### src/rtl/rv32i_pkg.sv
// -----------------------------------------------------------------------------
// rv32i_pkg
//   Shared definitions for the RV32I multi-cycle core: sequencer state
//   encoding, trap cause codes, the data-memory size encoding, reset
//   defaults used by both the sequencer and the datapath, and the alignment
//   helper used by the optional misalignment checker.
//
//   Optional feature macro (consumed by core_ctrl): RV32I_MISALIGN_TRAP_EN
// -----------------------------------------------------------------------------
package rv32i_pkg;

    // Sequencer states. The encoding is visible on core_ctrl.dbg_state.
    typedef enum logic [2:0] {
        ST_FETCH  = 3'd0,
        ST_DECODE = 3'd1,
        ST_EXEC   = 3'd2,
        ST_MEM    = 3'd3,
        ST_WB     = 3'd4,
        ST_TRAP   = 3'd5,
        ST_HALT   = 3'd6
    } state_t;

    // Trap cause codes (mcause exception numbers).
    localparam logic [3:0] CAUSE_INSTR_MISALIGN = 4'd0;
    localparam logic [3:0] CAUSE_ILLEGAL        = 4'd2;
    localparam logic [3:0] CAUSE_LOAD_MISALIGN  = 4'd4;
    localparam logic [3:0] CAUSE_STORE_MISALIGN = 4'd6;
    localparam logic [3:0] CAUSE_ECALL_M        = 4'd11;

    // mem_size encoding driven by the datapath.
    localparam logic [1:0] SIZE_BYTE = 2'b00;
    localparam logic [1:0] SIZE_HALF = 2'b01;
    localparam logic [1:0] SIZE_WORD = 2'b10;

    // Reset defaults shared with the datapath.
    localparam logic [31:0] RESET_PC_DEFAULT = 32'h0000_0000;
    localparam logic [31:0] TRAP_VEC_DEFAULT = 32'h0000_0100;
    localparam logic [31:0] IR_RESET         = 32'h0000_0000;

    // True when an access of the given size at the given low address bits
    // does not sit on its natural boundary. The reserved size 2'b11 is
    // treated like a word so it can never slip through as "aligned".
    function automatic logic addr_misaligned(input logic [1:0] addr_lo,
                                             input logic [1:0] size);
        logic bad;
        case (size)
            SIZE_BYTE: bad = 1'b0;
            SIZE_HALF: bad = addr_lo[0];
            default:   bad = (addr_lo != 2'b00);
        endcase
        return bad;
    endfunction

endpackage

### src/rtl/misalign_chk.sv
// -----------------------------------------------------------------------------
// misalign_chk
//   Combinational alignment check evaluated while the sequencer is in EXEC.
//   Only instantiated when RV32I_MISALIGN_TRAP_EN is defined.
//
//   Ports
//     is_load, is_store      in  : memory-class strobes from the decoder
//     is_branch, is_jal,
//     is_jalr                in  : control-transfer strobes from the decoder
//     branch_taken           in  : ALU compare result
//     addr_lo                in  : mem_addr[1:0]
//     mem_size               in  : access size (byte/half/word)
//     target_lo              in  : jump_target[1:0]
//     load_misalign          out : load to a misaligned address
//     store_misalign         out : store to a misaligned address
//     jump_misalign          out : taken transfer to a non-word-aligned target
// -----------------------------------------------------------------------------
module misalign_chk
    import rv32i_pkg::*;
(
    input  logic       is_load,
    input  logic       is_store,
    input  logic       is_branch,
    input  logic       is_jal,
    input  logic       is_jalr,
    input  logic       branch_taken,
    input  logic [1:0] addr_lo,
    input  logic [1:0] mem_size,
    input  logic [1:0] target_lo,
    output logic       load_misalign,
    output logic       store_misalign,
    output logic       jump_misalign
);

    logic access_bad;
    logic transfer;

    assign access_bad     = addr_misaligned(addr_lo, mem_size);
    assign load_misalign  = is_load  && access_bad;
    assign store_misalign = is_store && access_bad;

    // Only a transfer that actually redirects the PC can fault; a not-taken
    // branch falls through to pc+4, which is always aligned.
    assign transfer      = is_jal || is_jalr || (is_branch && branch_taken);
    assign jump_misalign = transfer && (target_lo != 2'b00);

endmodule

### src/rtl/core_ctrl.sv
// -----------------------------------------------------------------------------
// core_ctrl
//   Multi-cycle sequencer for the RV32I core. Owns pc, the instruction
//   register and the retired-instruction counter, drives the fetch and
//   data-memory handshakes and walks each instruction through
//   FETCH -> DECODE -> EXEC -> (MEM) -> WB. Illegal instructions and ecall
//   go through a one-cycle TRAP state that saves pc to mepc and redirects to
//   TRAP_VEC; ebreak parks the core in HALT until reset.
//
//   Handshakes: a request (imem_req / dmem_req) is a level held high, with
//   its address/write-enable stable, in every cycle of its own state; the
//   matching ack completes the transfer on the rising edge where both are
//   high. An ack seen in any other state is ignored, and a reset drops an
//   outstanding request without waiting for its ack.
//
//   Optional feature: `define RV32I_MISALIGN_TRAP_EN adds alignment checks
//   in EXEC (load -> cause 4, store -> cause 6, taken transfer -> cause 0).
//   Without it, WB forces the low two bits of jump targets to zero and
//   misaligned data addresses go to memory unchanged.
//
//   Ports
//     clk, rst                       : clock, synchronous active-high reset
//     imem_req/imem_addr             : fetch request, address = pc
//     imem_ack/imem_rdata            : fetch completion and instruction word
//     ir                             : instruction register (to decoder)
//     dec_err, is_*, wr_valid        : decoder strobes for ir
//     branch_taken, jump_target      : datapath results, valid in EXEC/WB
//     mem_addr, mem_size             : effective address and access size
//     dmem_req/dmem_we/dmem_ack      : data-memory handshake
//     rf_we                          : register-file write strobe (WB only)
//     pc, mepc, instret              : architectural state
//     trap, trap_cause, halted       : trap pulse, last cause, halt status
//     dbg_state                      : current sequencer state
// -----------------------------------------------------------------------------
module core_ctrl
    import rv32i_pkg::*;
#(
    parameter logic [31:0] RESET_PC = RESET_PC_DEFAULT,
    parameter logic [31:0] TRAP_VEC = TRAP_VEC_DEFAULT
) (
    input  logic        clk,
    input  logic        rst,

    output logic        imem_req,
    output logic [31:0] imem_addr,
    input  logic        imem_ack,
    input  logic [31:0] imem_rdata,

    output logic [31:0] ir,

    input  logic        dec_err,
    input  logic        is_load,
    input  logic        is_store,
    input  logic        is_branch,
    input  logic        is_jal,
    input  logic        is_jalr,
    input  logic        is_ecall,
    input  logic        is_ebreak,
    input  logic        wr_valid,

    input  logic        branch_taken,
    input  logic [31:0] jump_target,

    input  logic [31:0] mem_addr,
    input  logic [1:0]  mem_size,

    output logic        dmem_req,
    output logic        dmem_we,
    input  logic        dmem_ack,

    output logic        rf_we,

    output logic [31:0] pc,
    output logic [31:0] mepc,
    output logic [31:0] instret,

    output logic        trap,
    output logic [3:0]  trap_cause,
    output logic        halted,

    output logic [2:0]  dbg_state
);

    state_t      state_q, state_d;
    logic [31:0] pc_q, ir_q, mepc_q, instret_q;
    logic [3:0]  cause_q, cause_d;
    logic        take_jump;

    // Redirect condition evaluated in WB; decoder strobes and datapath
    // results stay valid there because ir does not change until next fetch.
    assign take_jump = is_jal || is_jalr || (is_branch && branch_taken);

`ifdef RV32I_MISALIGN_TRAP_EN
    logic load_misalign, store_misalign, jump_misalign;
    logic unused_mem_hi;

    misalign_chk u_misalign_chk (
        .is_load        (is_load),
        .is_store       (is_store),
        .is_branch      (is_branch),
        .is_jal         (is_jal),
        .is_jalr        (is_jalr),
        .branch_taken   (branch_taken),
        .addr_lo        (mem_addr[1:0]),
        .mem_size       (mem_size),
        .target_lo      (jump_target[1:0]),
        .load_misalign  (load_misalign),
        .store_misalign (store_misalign),
        .jump_misalign  (jump_misalign)
    );

    // Upper address bits matter to memory, not to the sequencer.
    assign unused_mem_hi = ^mem_addr[31:2];
`else
    // Without the checker the sequencer never looks at the data address and
    // the low target bits are discarded in WB.
    logic unused_inputs;
    assign unused_inputs = ^{mem_addr, mem_size, jump_target[1:0]};
`endif

    // -------------------------------------------------------------------------
    // Next-state and output decode
    // -------------------------------------------------------------------------
    always_comb begin
        state_d  = state_q;
        cause_d  = cause_q;
        imem_req = 1'b0;
        dmem_req = 1'b0;
        dmem_we  = 1'b0;
        rf_we    = 1'b0;
        trap     = 1'b0;
        halted   = 1'b0;

        case (state_q)
            ST_FETCH: begin
                imem_req = 1'b1;
                if (imem_ack) begin
                    state_d = ST_DECODE;
                end
            end

            ST_DECODE: begin
                if (dec_err) begin
                    state_d = ST_TRAP;
                    cause_d = CAUSE_ILLEGAL;
                end else if (is_ecall) begin
                    state_d = ST_TRAP;
                    cause_d = CAUSE_ECALL_M;
                end else if (is_ebreak) begin
                    state_d = ST_HALT;
                end else begin
                    state_d = ST_EXEC;
                end
            end

            ST_EXEC: begin
`ifdef RV32I_MISALIGN_TRAP_EN
                if (load_misalign) begin
                    state_d = ST_TRAP;
                    cause_d = CAUSE_LOAD_MISALIGN;
                end else if (store_misalign) begin
                    state_d = ST_TRAP;
                    cause_d = CAUSE_STORE_MISALIGN;
                end else if (jump_misalign) begin
                    state_d = ST_TRAP;
                    cause_d = CAUSE_INSTR_MISALIGN;
                end else if (is_load || is_store) begin
                    state_d = ST_MEM;
                end else begin
                    state_d = ST_WB;
                end
`else
                if (is_load || is_store) begin
                    state_d = ST_MEM;
                end else begin
                    state_d = ST_WB;
                end
`endif
            end

            ST_MEM: begin
                dmem_req = 1'b1;
                dmem_we  = is_store;
                if (dmem_ack) begin
                    state_d = ST_WB;
                end
            end

            ST_WB: begin
                rf_we   = wr_valid;
                state_d = ST_FETCH;
            end

            ST_TRAP: begin
                trap    = 1'b1;
                state_d = ST_FETCH;
            end

            ST_HALT: begin
                halted = 1'b1;
            end

            default: begin
                state_d = ST_FETCH;
            end
        endcase
    end

    // -------------------------------------------------------------------------
    // State and architectural registers
    // -------------------------------------------------------------------------
    always_ff @(posedge clk) begin
        if (rst) begin
            state_q   <= ST_FETCH;
            pc_q      <= RESET_PC;
            ir_q      <= IR_RESET;
            mepc_q    <= 32'h0000_0000;
            instret_q <= 32'h0000_0000;
            cause_q   <= 4'd0;
        end else begin
            state_q <= state_d;
            cause_q <= cause_d;

            if (state_q == ST_FETCH && imem_ack) begin
                ir_q <= imem_rdata;
            end

            if (state_q == ST_WB) begin
                instret_q <= instret_q + 32'd1;
                // With the checker enabled a misaligned target has already
                // trapped, so masking the low bits is harmless in both builds.
                if (take_jump) begin
                    pc_q <= {jump_target[31:2], 2'b00};
                end else begin
                    pc_q <= pc_q + 32'd4;
                end
            end

            if (state_q == ST_TRAP) begin
                mepc_q <= pc_q;
                pc_q   <= TRAP_VEC;
            end
        end
    end

    assign imem_addr  = pc_q;
    assign ir         = ir_q;
    assign pc         = pc_q;
    assign mepc       = mepc_q;
    assign instret    = instret_q;
    assign trap_cause = cause_q;
    assign dbg_state  = state_q;

endmodule
### config.mk
export PLATFORM = asap7
export DESIGN_NAME = core_ctrl
export DESIGN_NICKNAME = d
export VERILOG_FILES = /design/src/rtl/rv32i_pkg.sv /design/src/rtl/misalign_chk.sv /design/src/rtl/core_ctrl.sv
export SDC_FILE = /design/constraint.sdc
export NUM_CORES = 1
export LEC_CHECK = 0
export BUFFER_PORTS_ARGS = -buffer_cell BUFx2_ASAP7_75t_R
export CAP_MARGIN = 20
export CORE_MARGIN = 2
export CORE_UTILIZATION = 30
export CORNER = TC
export CTS_BUF_LIST = BUFx4_ASAP7_75t_R BUFx8_ASAP7_75t_R BUFx16f_ASAP7_75t_R
export DETAILED_ROUTE_END_ITERATION = 8
export SYNTH_ARGS = -nofsm -noshare
export SYNTH_HDL_FRONTEND = slang
export SYNTH_SLANG_ARGS = --single-unit
### constraint.sdc
# times in ps, capacitances in fF
create_clock -name clk -period 380 [get_ports clk]
set_input_delay 57 -clock clk [delete_from_list [all_inputs] [get_ports clk]]
set_output_delay 57 -clock clk [all_outputs]
set_load 1 [all_outputs]
== Yosys cells after proc, flatten, opt, wreduce, memory -nomap -nowiden ==
Index checks and enable logic that the tools add are counted.
Cells by class
  $add $sub $neg: 2
  equal/unequal tests: 8
  multiplexer cells: 18
  bitwise operators: 1
  reductions and logical operators: 11
Operators by type and width (count)
  32-bit by 1-bit adder with 32-bit output, second input constant: 1
  32-bit by 3-bit adder with 32-bit output, second input constant: 1
  32-bit 2-to-1 mux: 1
  3-bit 2-to-1 mux: 6
  9-bit 2-to-1 mux: 2
  3-bit one-hot mux with 5 select lines: 1
  3-bit == test, second input constant: 3
  4-bit 2-to-1 mux: 2
  3-bit by 2-bit == test with 1-bit output, second input constant: 2
  1-bit 2-to-1 mux: 6
  2-bit inequality test, second input constant: 2
  2-bit nonzero test: 2
  3-bit by 1-bit == test with 1-bit output, second input constant: 1
  3-bit logical NOT: 1
  1-bit logical OR: 3
  3-bit AND reduction: 1
  1-bit logical AND: 2
  2-bit AND reduction: 1
  2-bit OR reduction: 1
  1-bit NOT: 1
Word-level totals
  register bits: 135
  output and inout bits: 173
  word-level logic and storage cells: 47

== Longest topological paths before layout ==
Gate-level depths: netlist of the first run.
  depth after elaboration: 5
  mapped depth: 8

== Worst setup path before layout of the first run ==
Ideal clock, no wire load.
  kind: register -> register
  from: register instret_q[0] (netlist: instret[0])
  to: register instret_q[15] (netlist: instret[15])
  library setup time: 17.2 ps
  arrival: 283.8 ps
  data required time: 362.8 ps
  path slack: 79.1 ps
  cell stages (with the launch flop): 7
  path buffers: 1
  clock period less this slack: 300.9 ps
  cells stage by stage: DFFHQNx1 OR4x1 OR5x1 BUFx2 OR4x1 XNOR2x2 AND2x2
On the way
  cells in the longest elaborated chain, start to end: 1
RTL lines
  from (decl): RTL line core_ctrl.sv:85  | logic [31:0] pc_q, ir_q, mepc_q, instret_q;
  from (signal assigned): RTL line core_ctrl.sv:229  | instret_q <= instret_q + 32'd1;
  32-bit by 1-bit adder with 32-bit output: RTL line core_ctrl.sv:229
No other way between the ends.
A chain may end at the register's enable or synchronous reset.

== Worst setup path in the final report of the first run ==
  from: register state_q[0] (netlist: dbg_state[0])
  to: output imem_req
On the way
  cells in the longest elaborated chain, start to end: 2
RTL lines
  from (decl): RTL line core_ctrl.sv:84  | state_t state_q, state_d;
  from (signal assigned): RTL line core_ctrl.sv:221  | state_q <= state_d;
  3-bit logical NOT: RTL line core_ctrl.sv:134  | case (state_q)
  1-bit 2-to-1 mux: RTL line core_ctrl.sv:134
  to (decl): RTL line core_ctrl.sv:44  | output logic imem_req,
No other way between the ends.

==> results of run 1 <==
-- per-layer routing --
layer | vias up | GRT usage | share of wire
M1 | 3367 | - | -
M2 | 4477 | 0.151 | 0.38
M3 | 571 | 0.133 | 0.45
M4 | 176 | 0.0361 | 0.11
M5 | 2 | 0.0288 | 0.058
M6 | 0 | 0 | 0.00033
M7 | - | 0 | 0
-- tightest hold or removal path: stages --
cell	delay, ps
BUFx2	15
AND3x1	13
AO21x1	17
OA21x2	22
-- cell usage in the layout (no fill, tap or decap), types with 2 or more instances in the layout --
cell type	netlist	layout
BUFx6f	2	3
OR2x2	10	10
OR3x1	42	41
NOR2x1	7	7
BUFx3	3	17
OA31x2	2	2
NOR3x1	9	9
BUFx4	0	2
OA22x2	4	4
DFFHQNx1	133	133
NAND2x1	45	45
AO31x2	2	2
OA211x2	71	71
XNOR2x2	20	20
OR4x1	38	38
INVx1	144	143
BUFx16f	0	19
INVx2	3	7
AND2x2	29	29
AO32x1	14	14
AND4x1	9	9
BUFx2	88	343
AO22x1	5	5
AO221x1	3	3
AO21x1	54	54
AND3x2	0	2
OA21x2	17	17
INVx3	0	4
AND5x1	3	3
OAI21x1	14	14
AND3x1	28	26
AOI21x1	4	4
OR5x1	15	15
-- state kept, by name, indices dropped and copies added (netlist names) --
name        count
dbg_state       3
imem_addr      32
instret        32
ir             32
mepc           32
trap_cause      2
-- cell type report --
class / instances / area, um2 / area share
Multi-Input combinational cell: 451 / 47.8 / 0.364
Clock inverter: 10 / 0.744 / 0.00566
Tie cell: 1 / 0.0437 / 0.000333
Inverter: 147 / 6.52 / 0.0496
Clock buffer: 22 / 6.47 / 0.0493
Sequential cell: 133 / 38.8 / 0.295
Timing Repair Buffer: 364 / 27.1 / 0.206
Tap cell: 134 / 3.91 / 0.0297
-- worst max-delay path by stage --
stage,start,end,cells after the start
floorplan,instret[0],instret[15],6
global placement,instret[0],instret[19],5
detailed placement,instret[4],instret[19],5
CTS,dbg_state[0],imem_req,4
global route,dbg_state[2],rf_we,4
finish,dbg_state[0],imem_req,4
-- per-stage QoR --
stage	cell area (um2)	hold WS (ps)
global placement	117	68.3
CTS	131	1.54
floorplan	100	64.0
detailed placement	117	67.7
finish	131	3.72
global route	131	1.49
-- synthesized netlist by cell type, types with 15 or more instances --
library cell and instances:
INVx1 144, DFFHQNx1 133, BUFx2 88, OA211x2 71, AO21x1 54, NAND2x1 45
OR3x1 42, OR4x1 38, AND2x2 29, AND3x1 28, XNOR2x2 20, OA21x2 17
OR5x1 15
-- where the power goes --
part / leakage, nW / total (mW) / internal (mW) / switching [mW]
clock network: 11.0 / 0.578 / 0.374 / 0.204
registers: 29.4 / 0.585 / 0.542 / 0.0424
logic: 91.5 / 0.530 / 0.267 / 0.262
-- what timing repair did --
action | 4_1_cts | 5_1_grt
pin swaps | 0 | 0
resized for setup | 6 | 4
setup endpoints to repair | 3 | 2
endpoints found under the hold margin | 59 | 2
cloned | 0 | 0
hold buffers | 94 | 2
-- cell families after synthesis --
logic type	count (synthesis)
buffers and inverters	240
and+or+nand+nor	236
AOI/OAI and AO/OA	194
DFF	133
xor gates and xnor gates	21
other	1
==> run_results.csv, run 1 <==
group,metric,value,unit
setup_path,r2r_cells,5,
drt,vias,8593,
timing,fin_ws,15.4,ps
clocking,cts_sinks,133,
timing,timing.fmax,2.74,GHz
finish,final_util,0.399,
logic_synthesis,syn_area_per_cell,0.121,um2
placed_design,dp.cells,1134,
global_route,grt_overflow,0,
drt,wire_per_inst,2.39,um
logic_synthesis,synth_comb_area_leader,"simple AND/OR/NAND/NOR gates",
logic_synthesis,syn-num-nets,937,
placed_design,place_congestion,0.563,
setup_path,critPathSlowestCell,"DFFHQNx1",
logic_synthesis,synth.area.top_cells,"DFFHQNx1 (39%), OA211x2 (8.3%), BUFx2 (6.4%)",
min_path,hold_path_startpoint,"jump_target[16]",
setup_path,worst_setup_path_end_kind,"output port",
floorplanning,dieHeight,22.3,um
setup_path,critPathBufInv,3,
min_path,min_path_cells,4,
global_route,grt_pass1_wl,4490,um
power_and_ir_drop,p_per_area,12900,mW/mm2
floorplanning,io_pins,285,
setup_path,critPathKind,"reg2out",
placed_design,place_ws,46.8,ps
min_path,min_path_type,"in2reg",
flow_run,drv_cap,0,
logic_synthesis,synthXorXnorAreaFrac,0.0338,
drt,drt-pass1-iter-count,4,
drt,wl_m3,1360,um
placed_design,place.detailed.hpwl,2250,um
setup_path,r2r_slack,46,ps
timing,min_period_over_period,0.959,
power_and_ir_drop,total_power,1.69,mW
logic_synthesis,yosys.area_share.simple,0.226,
setup_path,arrival,308,ps
timing,maxSlewHeadroom,0.609,
finish,drive_above_1_share,0.496,
logic_synthesis,netlist_instances,825,
drt,drt_iter0_markers,144,
drt,totalWireLength,3020,um
finish,n_fill_cell,1663,
logic_synthesis,synth_area,100,um2
timing,finalHoldViolCount,0,
logic_synthesis,ys_warn_count,1,
drt,drc,0,
global_route,grt_max_degree,65,
finish,diodes,0,
logic_synthesis,synth_top_area_frac,0.388,
logic_synthesis,synth-compound-area-share,0.218,
power_and_ir_drop,peakVddDrop,5130,uV
logic_synthesis,ys_ff_latch,133,
setup_path,crit_path_max_incr_delay,55,ps
logic_synthesis,synth.largest_area_cell,"DFFHQNx1",
placed_design,port_buffers,247,
finish,nets,1227,
setup_path,r2r_start,"instret[0]",
floorplanning,start_util,0.304,
power_and_ir_drop,p_leak,132,nW
clocking,cts-buffers-inserted,17,
floorplanning,chipWidth,22.3,um
drt,m4_length,329,um
timing,final_max_slew_viol_count,0,
drt,via_per_inst,6.81,
drt,wl_m2,1150,um
setup_path,crit_chain,"BUFx3 -> AND3x2 -> BUFx10 -> BUFx2",
logic_synthesis,synthAdderAreaFrac,0,
min_path,min_to,"imem_addr[16]",
timing,tightest_slew,125,ps
setup_path,r2r_end,"instret[19]",
timing,fin_crit,365,ps
clocking,post-cts-setup-buffer-count,0,
floorplanning,core_area,329,um2
setup_path,critPathLaunchType,"flip-flop",
logic_synthesis,synth-async-reset-ratio,0,
logic_synthesis,synth_ff_type,"DFFHQNx1",
floorplanning,rows,67,
global_route,grt_pass1_vias,7759,
finish,final_cells,1262,
outcome,outcome,"finished clean",
finish,syn2layout_area_growth,31.4,%
floorplanning,dieArea,496,um2
clocking,cts_tree,"built",
clocking,clk_pin_slew_worst_paths,15,ps
clocking,clk_latency,107,ps
global_route,track_usage,0.0712,
logic_synthesis,synth_cell_types,36,
timing,grt_setup_unrepaired,"false",
clocking,clockBufferDepth,2,
drt,ant_nets,0,
setup_path,path_max_fanout,33,
setup_path,required,323,ps
clocking,htreeDepth,4,
timing,setup_tns,0,ps
clocking,root_buffer,"BUFx4",
timing,setup_viol,0,
setup_path,crit_family,"buffers and inverters",
logic_synthesis,yosysSeqAreaShare,0.388,
timing,clock_skew,7.17,ps
(Power assumes the default switching activity.)
==> run 2, diff against run 1 <==
==> constraint.sdc (replaced) <==
# times in ps, capacitances in fF
create_clock -name clk -period 380 [get_ports clk]
set_input_delay 57 -clock clk [delete_from_list [all_inputs] [get_ports clk]]
set_output_delay 57 -clock clk [all_outputs]
set_load 2 [all_outputs]
==> run_results.csv, run 2 (same netlist as run 1, synthesis figures left out) <==
group,metric,value,unit
outcome,outcome,"finished clean",
placed_design,place.detailed.hpwl,2270,um
global_route,grt_pass1_vias,7827,
finish,n_fill_cell,1700,
placed_design,dpl-instance-area,117,um2
drt,vias,8655,
floorplanning,io_pins,285,
drt,drt-pass1-iter-count,4,
finish,nets,1227,
timing,finalHoldViolCount,0,
drt,ant_nets,0,
clocking,htreeDepth,4,
setup_path,critPathKind,"reg2out",
clocking,clk_latency,107,ps
timing,maxSlewHeadroom,0.611,
finish,diodes,0,
timing,timing.fmax,2.70,GHz
drt,wire_per_inst,2.36,um
finish,drive_above_1_share,0.496,
power_and_ir_drop,p_sw_frac,0.316,
finish,final_cell_mix,"BUFx2 (343), INVx1 (143), DFFHQNx1 (132)",
drt,totalWireLength,2980,um
power_and_ir_drop,pwr-share-seq,0.341,
power_and_ir_drop,switching_power,0.542,mW
floorplanning,dieHeight,22.3,um
placed_design,port_buffers,247,
drt,via_per_inst,6.86,
timing,clock_skew,7.12,ps
floorplanning,chipWidth,22.3,um
finish,final_common_cell,"BUFx2",
setup_path,required,323,ps
timing,final_max_slew_viol_count,0,
setup_path,arrival,313,ps
finish,regArea,38.8,um2
drt,drt_iter0_markers,230,
setup_path,critPathSlowestCell,"DFFHQNx2",
setup_path,crit_chain,"INVx3 -> OR3x2 -> INVx4 -> BUFx2",
setup_path,worst_setup_path_end_kind,"output port",
finish,syn2layout_area_growth,31.3,%
global_route,grt_overflow,0,
setup_path,cp.depth,4,
setup_path,critPathLaunchType,"flip-flop",
finish,stdcell_area,131,um2
timing,tightest_slew,124,ps
power_and_ir_drop,p_int,1.17,mW
placed_design,place_congestion,0.556,
min_path,min_path_cells,4,
timing,min_period_over_period,0.973,
setup_path,path_max_fanout,15,
clocking,cts_tree,"built",
power_and_ir_drop,peakVddDrop,4680,uV
floorplanning,dieArea,496,um2
clocking,clockBufferDepth,2,
clocking,cts_sinks,133,
clocking,root_buffer,"BUFx4",
timing,setup_viol,0,
floorplanning,core_area,329,um2
global_route,grt_pass1_wl,4440,um
min_path,min_path_type,"in2reg",
finish,final_util,0.399,
clocking,cts-buffers-inserted,17,
floorplanning,start_util,0.304,
finish,multi_input_area,48.0,um2
global_route,track_usage,0.0701,
clocking,clk_pin_slew_worst_paths,15,ps
global_route,grt_max_degree,51,
setup_path,r2r_slack,44,ps
setup_path,critPathBufInv,3,
timing,fin_crit,370,ps
drt,drc,0,
power_and_ir_drop,total_power,1.72,mW
power_and_ir_drop,p_leak,131,nW
power_and_ir_drop,power.share.clock,0.331,
flow_run,drv_cap,0,
power_and_ir_drop,combPwrFrac,0.327,
setup_path,crit_path_max_incr_delay,72,ps
setup_path,crit_family,"buffers and inverters",
power_and_ir_drop,p_per_area,13100,mW/mm2
setup_path,r2r_cells,5,
timing,grt_setup_unrepaired,"true",
floorplanning,rows,67,
-- run 2: layout make-up --
cell class                      instances  area share
Multi-Input combinational cell        451       0.366
Sequential cell                       133       0.295
Clock inverter                         10     0.00600
Inverter                              147      0.0497
Clock buffer                           22      0.0482
Tie cell                                1    0.000333
Timing Repair Buffer                  364       0.205
Tap cell                              134      0.0298
-- run 2: timing repair --
action / 4_1_cts / 5_1_grt
resized for setup: 7 / 2
setup endpoints to repair: 3 / 3
endpoints found under the hold margin: 60 / 0
hold buffers: 95 / 0
setup buffers: 0 / 1
-- run 2: worst paths after layout --
| kind | start | end |
|---|---|---|
| setup reg to reg | instret[0] | instret[19] |
| hold reg to reg | trap_cause[1] | trap_cause[1] |
| hold / removal | jump_target[16] | imem_addr[16] |
| setup / recovery | dbg_state[1] | trap |
-- run 2: routing by layer --
metal | vias to the layer above | global-route usage | wire length [um]
M1 | 3367 | - | -
M2 | 4564 | 0.149 | 1140
M3 | 559 | 0.132 | 1340
M4 | 165 | 0.0328 | 319
M5 | 0 | 0.0287 | 179
M6 | 0 | 0 | 0
M7 | - | 0 | 0
-- run 2: stage by stage --
stage          hold WS, ps  TNS, ps  cells  worst slack [ps]
5_1_grt               2.26   -0.607   1262            -0.607
3_5_place_dp          68.3        0   1134              45.1
6_report              6.60        0   1262              10.1
2_1_floorplan         64.0        0    825              79.0
3_3_place_gp          68.4        0   1134              45.0
4_1_cts               3.08        0   1261              1.04
-- run 2: power groups by stage --
| stage | clock network [mW] | logic [mW] | registers [mW] |
|---|---|---|---|
| 6_report | 0.569 | 0.562 | 0.586 |
| 5_1_grt | 0.589 | 0.593 | 0.590 |
| 4_1_cts | 0.576 | 0.562 | 0.587 |
| 3_5_place_dp | 0 | 0.541 | 0.599 |
| 3_3_place_gp | 0 | 0.538 | 0.599 |
| 2_1_floorplan | 0 | 0.411 | 0.587 |
-- run 2: worst register-to-register path, stage delays in order, from the launching register on --
cell	delay, ps
DFFHQNx1	68
OR4x1	45
OR5x1	89
OR3x1	64
XNOR2x2	37
AND2x2	19
==> run 3, diff against run 2 <==
- HOLD_SLACK_MARGIN: default -> 10.0
==> run_results.csv, run 3 (same netlist as run 1, synthesis figures left out) <==
group,metric,value,unit
power_and_ir_drop,switching_power,0.543,mW
timing,setup_viol,0,
power_and_ir_drop,p_int,1.18,mW
setup_path,arrival,314,ps
floorplanning,core_area,329,um2
power_and_ir_drop,power.share.clock,0.331,
finish,regArea,38.8,um2
power_and_ir_drop,p_sw_frac,0.315,
floorplanning,io_pins,285,
clocking,cts-buffers-inserted,17,
setup_path,r2r_cells,5,
timing,clock_skew,7.45,ps
global_route,grt_overflow,0,
setup_path,critPathLaunchType,"flip-flop",
drt,totalWireLength,2980,um
setup_path,crit_path_max_incr_delay,73,ps
clocking,clk_latency,108,ps
timing,grt_setup_unrepaired,"true",
floorplanning,chipWidth,22.3,um
global_route,grt_max_degree,51,
floorplanning,start_util,0.304,
finish,n_fill_cell,1702,
setup_path,worst_setup_path_end_kind,"output port",
clocking,clockBufferDepth,2,
finish,syn2layout_area_growth,32.7,%
floorplanning,rows,67,
setup_path,critPathKind,"reg2out",
placed_design,dpl-instance-area,117,um2
setup_path,critPathSlowestCell,"DFFHQNx2",
timing,final_max_slew_viol_count,0,
drt,drt_iter0_markers,193,
placed_design,place_congestion,0.556,
finish,diodes,0,
clocking,clk_pin_slew_worst_paths,14,ps
timing,finalHoldViolCount,0,
finish,final_common_cell,"BUFx2",
clocking,cts_tree,"built",
finish,nets,1247,
clocking,cts_sinks,133,
timing,timing.fmax,2.69,GHz
setup_path,required,323,ps
drt,drt-pass1-iter-count,5,
power_and_ir_drop,p_leak,133,nW
timing,tightest_slew,121,ps
power_and_ir_drop,peakVddDrop,4680,uV
global_route,grt_pass1_wl,4460,um
setup_path,r2r_start,"instret[0]",
min_path,min_path_cells,5,
finish,stdcell_area,133,um2
floorplanning,dieArea,496,um2
power_and_ir_drop,combPwrFrac,0.329,
drt,vias,8687,
placed_design,place_ws,45.1,ps
setup_path,r2r_end,"instret[19]",
drt,ant_nets,0,
drt,via_per_inst,6.78,
setup_path,path_max_fanout,15,
outcome,outcome,"finished clean",
setup_path,crit_chain,"INVx3 -> OR3x2 -> INVx4 -> BUFx2",
power_and_ir_drop,p_per_area,13000,mW/mm2
finish,final_cell_mix,"BUFx2 (363), INVx1 (143), DFFHQNx1 (132)",
finish,multi_input_area,48.0,um2
drt,wire_per_inst,2.33,um
min_path,min_to,"imem_addr[19]",
placed_design,port_buffers,247,
clocking,htreeDepth,4,
timing,fin_crit,371,ps
timing,fin_ws,8.70,ps
min_path,hold_path_startpoint,"jump_target[19]",
floorplanning,dieHeight,22.3,um
timing,min_period_over_period,0.977,
timing,maxSlewHeadroom,0.622,
placed_design,place.detailed.hpwl,2270,um
drt,drc,0,
global_route,grt_pass1_vias,7923,
clocking,root_buffer,"BUFx4",
power_and_ir_drop,pwr-share-seq,0.341,
min_path,min_path_type,"in2reg",
setup_path,r2r_slack,44,ps
global_route,track_usage,0.0703,
finish,drive_above_1_share,0.505,
flow_run,drv_cap,0,
run 3: cell types whose count changed in the layout (fill, tap and decap cells not counted), sizes merged:
| cell | previous run | this run |
|---|---|---|
| BUF | 386 | 406 |
run 3: cell type report:
type / instances / area share
clock inverters: 10 / 0.00593
clock buffers: 22 / 0.0477
repair buffers: 384 / 0.214
inverters: 147 / 0.0492
well taps: 134 / 0.0294
tie cells: 1 / 0.000329
multi-input cells: 451 / 0.362
flip-flops and latches: 133 / 0.292
run 3: power by group through the flow:
stage	Sequential, mW	Clock, mW	Combinational (mW)
2_1_floorplan	0.587	0	0.411
3_3_place_gp	0.599	0	0.538
3_5_place_dp	0.599	0	0.541
4_1_cts	0.587	0.576	0.566
5_1_grt	0.590	0.590	0.598
6_report	0.586	0.570	0.566
run 3: repair_timing:
item                                    CTS  global route
pin swaps                                 0             0
endpoints found under the setup margin    3             3
gates resized for setup                   7             2
hold buffers                            114             1
setup buffers                             0             1
endpoints found under the hold margin    66             1
run 3: critical path, delay by kind of cell (launching register included):
| kind | cells | cell delay [ps] |
|---|---|---|
| buffers and inverters | 3 | 78 |
| AND/OR/NAND/NOR | 1 | 51 |
| flip-flops | 1 | 73 |
run 3: worst max-delay path by stage:
| stage | endpoint | startpoint | cells after the start |
|---|---|---|---|
| after global routing | trap | dbg_state[1] | 4 |
| after detailed placement | instret[19] | dbg_state[1] | 5 |
| after floorplan | instret[15] | instret[0] | 6 |
| after CTS | rf_we | dbg_state[2] | 4 |
| final | trap | dbg_state[1] | 4 |
| after global placement | instret[19] | instret[0] | 5 |
run 3: routing by layer:
layer / GRT usage / up-vias / wire length (um)
M2: 0.149 / 4556 / 1120
M5: 0.0263 / 0 / 164
M7: 0 / - / 0
M1: - / 3407 / -
M4: 0.0336 / 166 / 330
M3: 0.135 / 558 / 1360
M6: 0 / 0 / 0
run 3: metrics by stage:
step / hold WS (ps) / setup TNS [ps] / util / power [mW] / instances
floorplan: 64.0 / 0 / - / 0.998 / 825
global placement: 68.4 / 0 / 0.355 / 1.14 / 1134
finish: 13.7 / 0 / 0.403 / 1.72 / 1282
CTS: 11.0 / 0 / 0.402 / 1.73 / 1280
detailed placement: 68.3 / 0 / 0.355 / 1.14 / 1134
global route: 11.0 / -1.70 / 0.403 / 1.78 / 1282
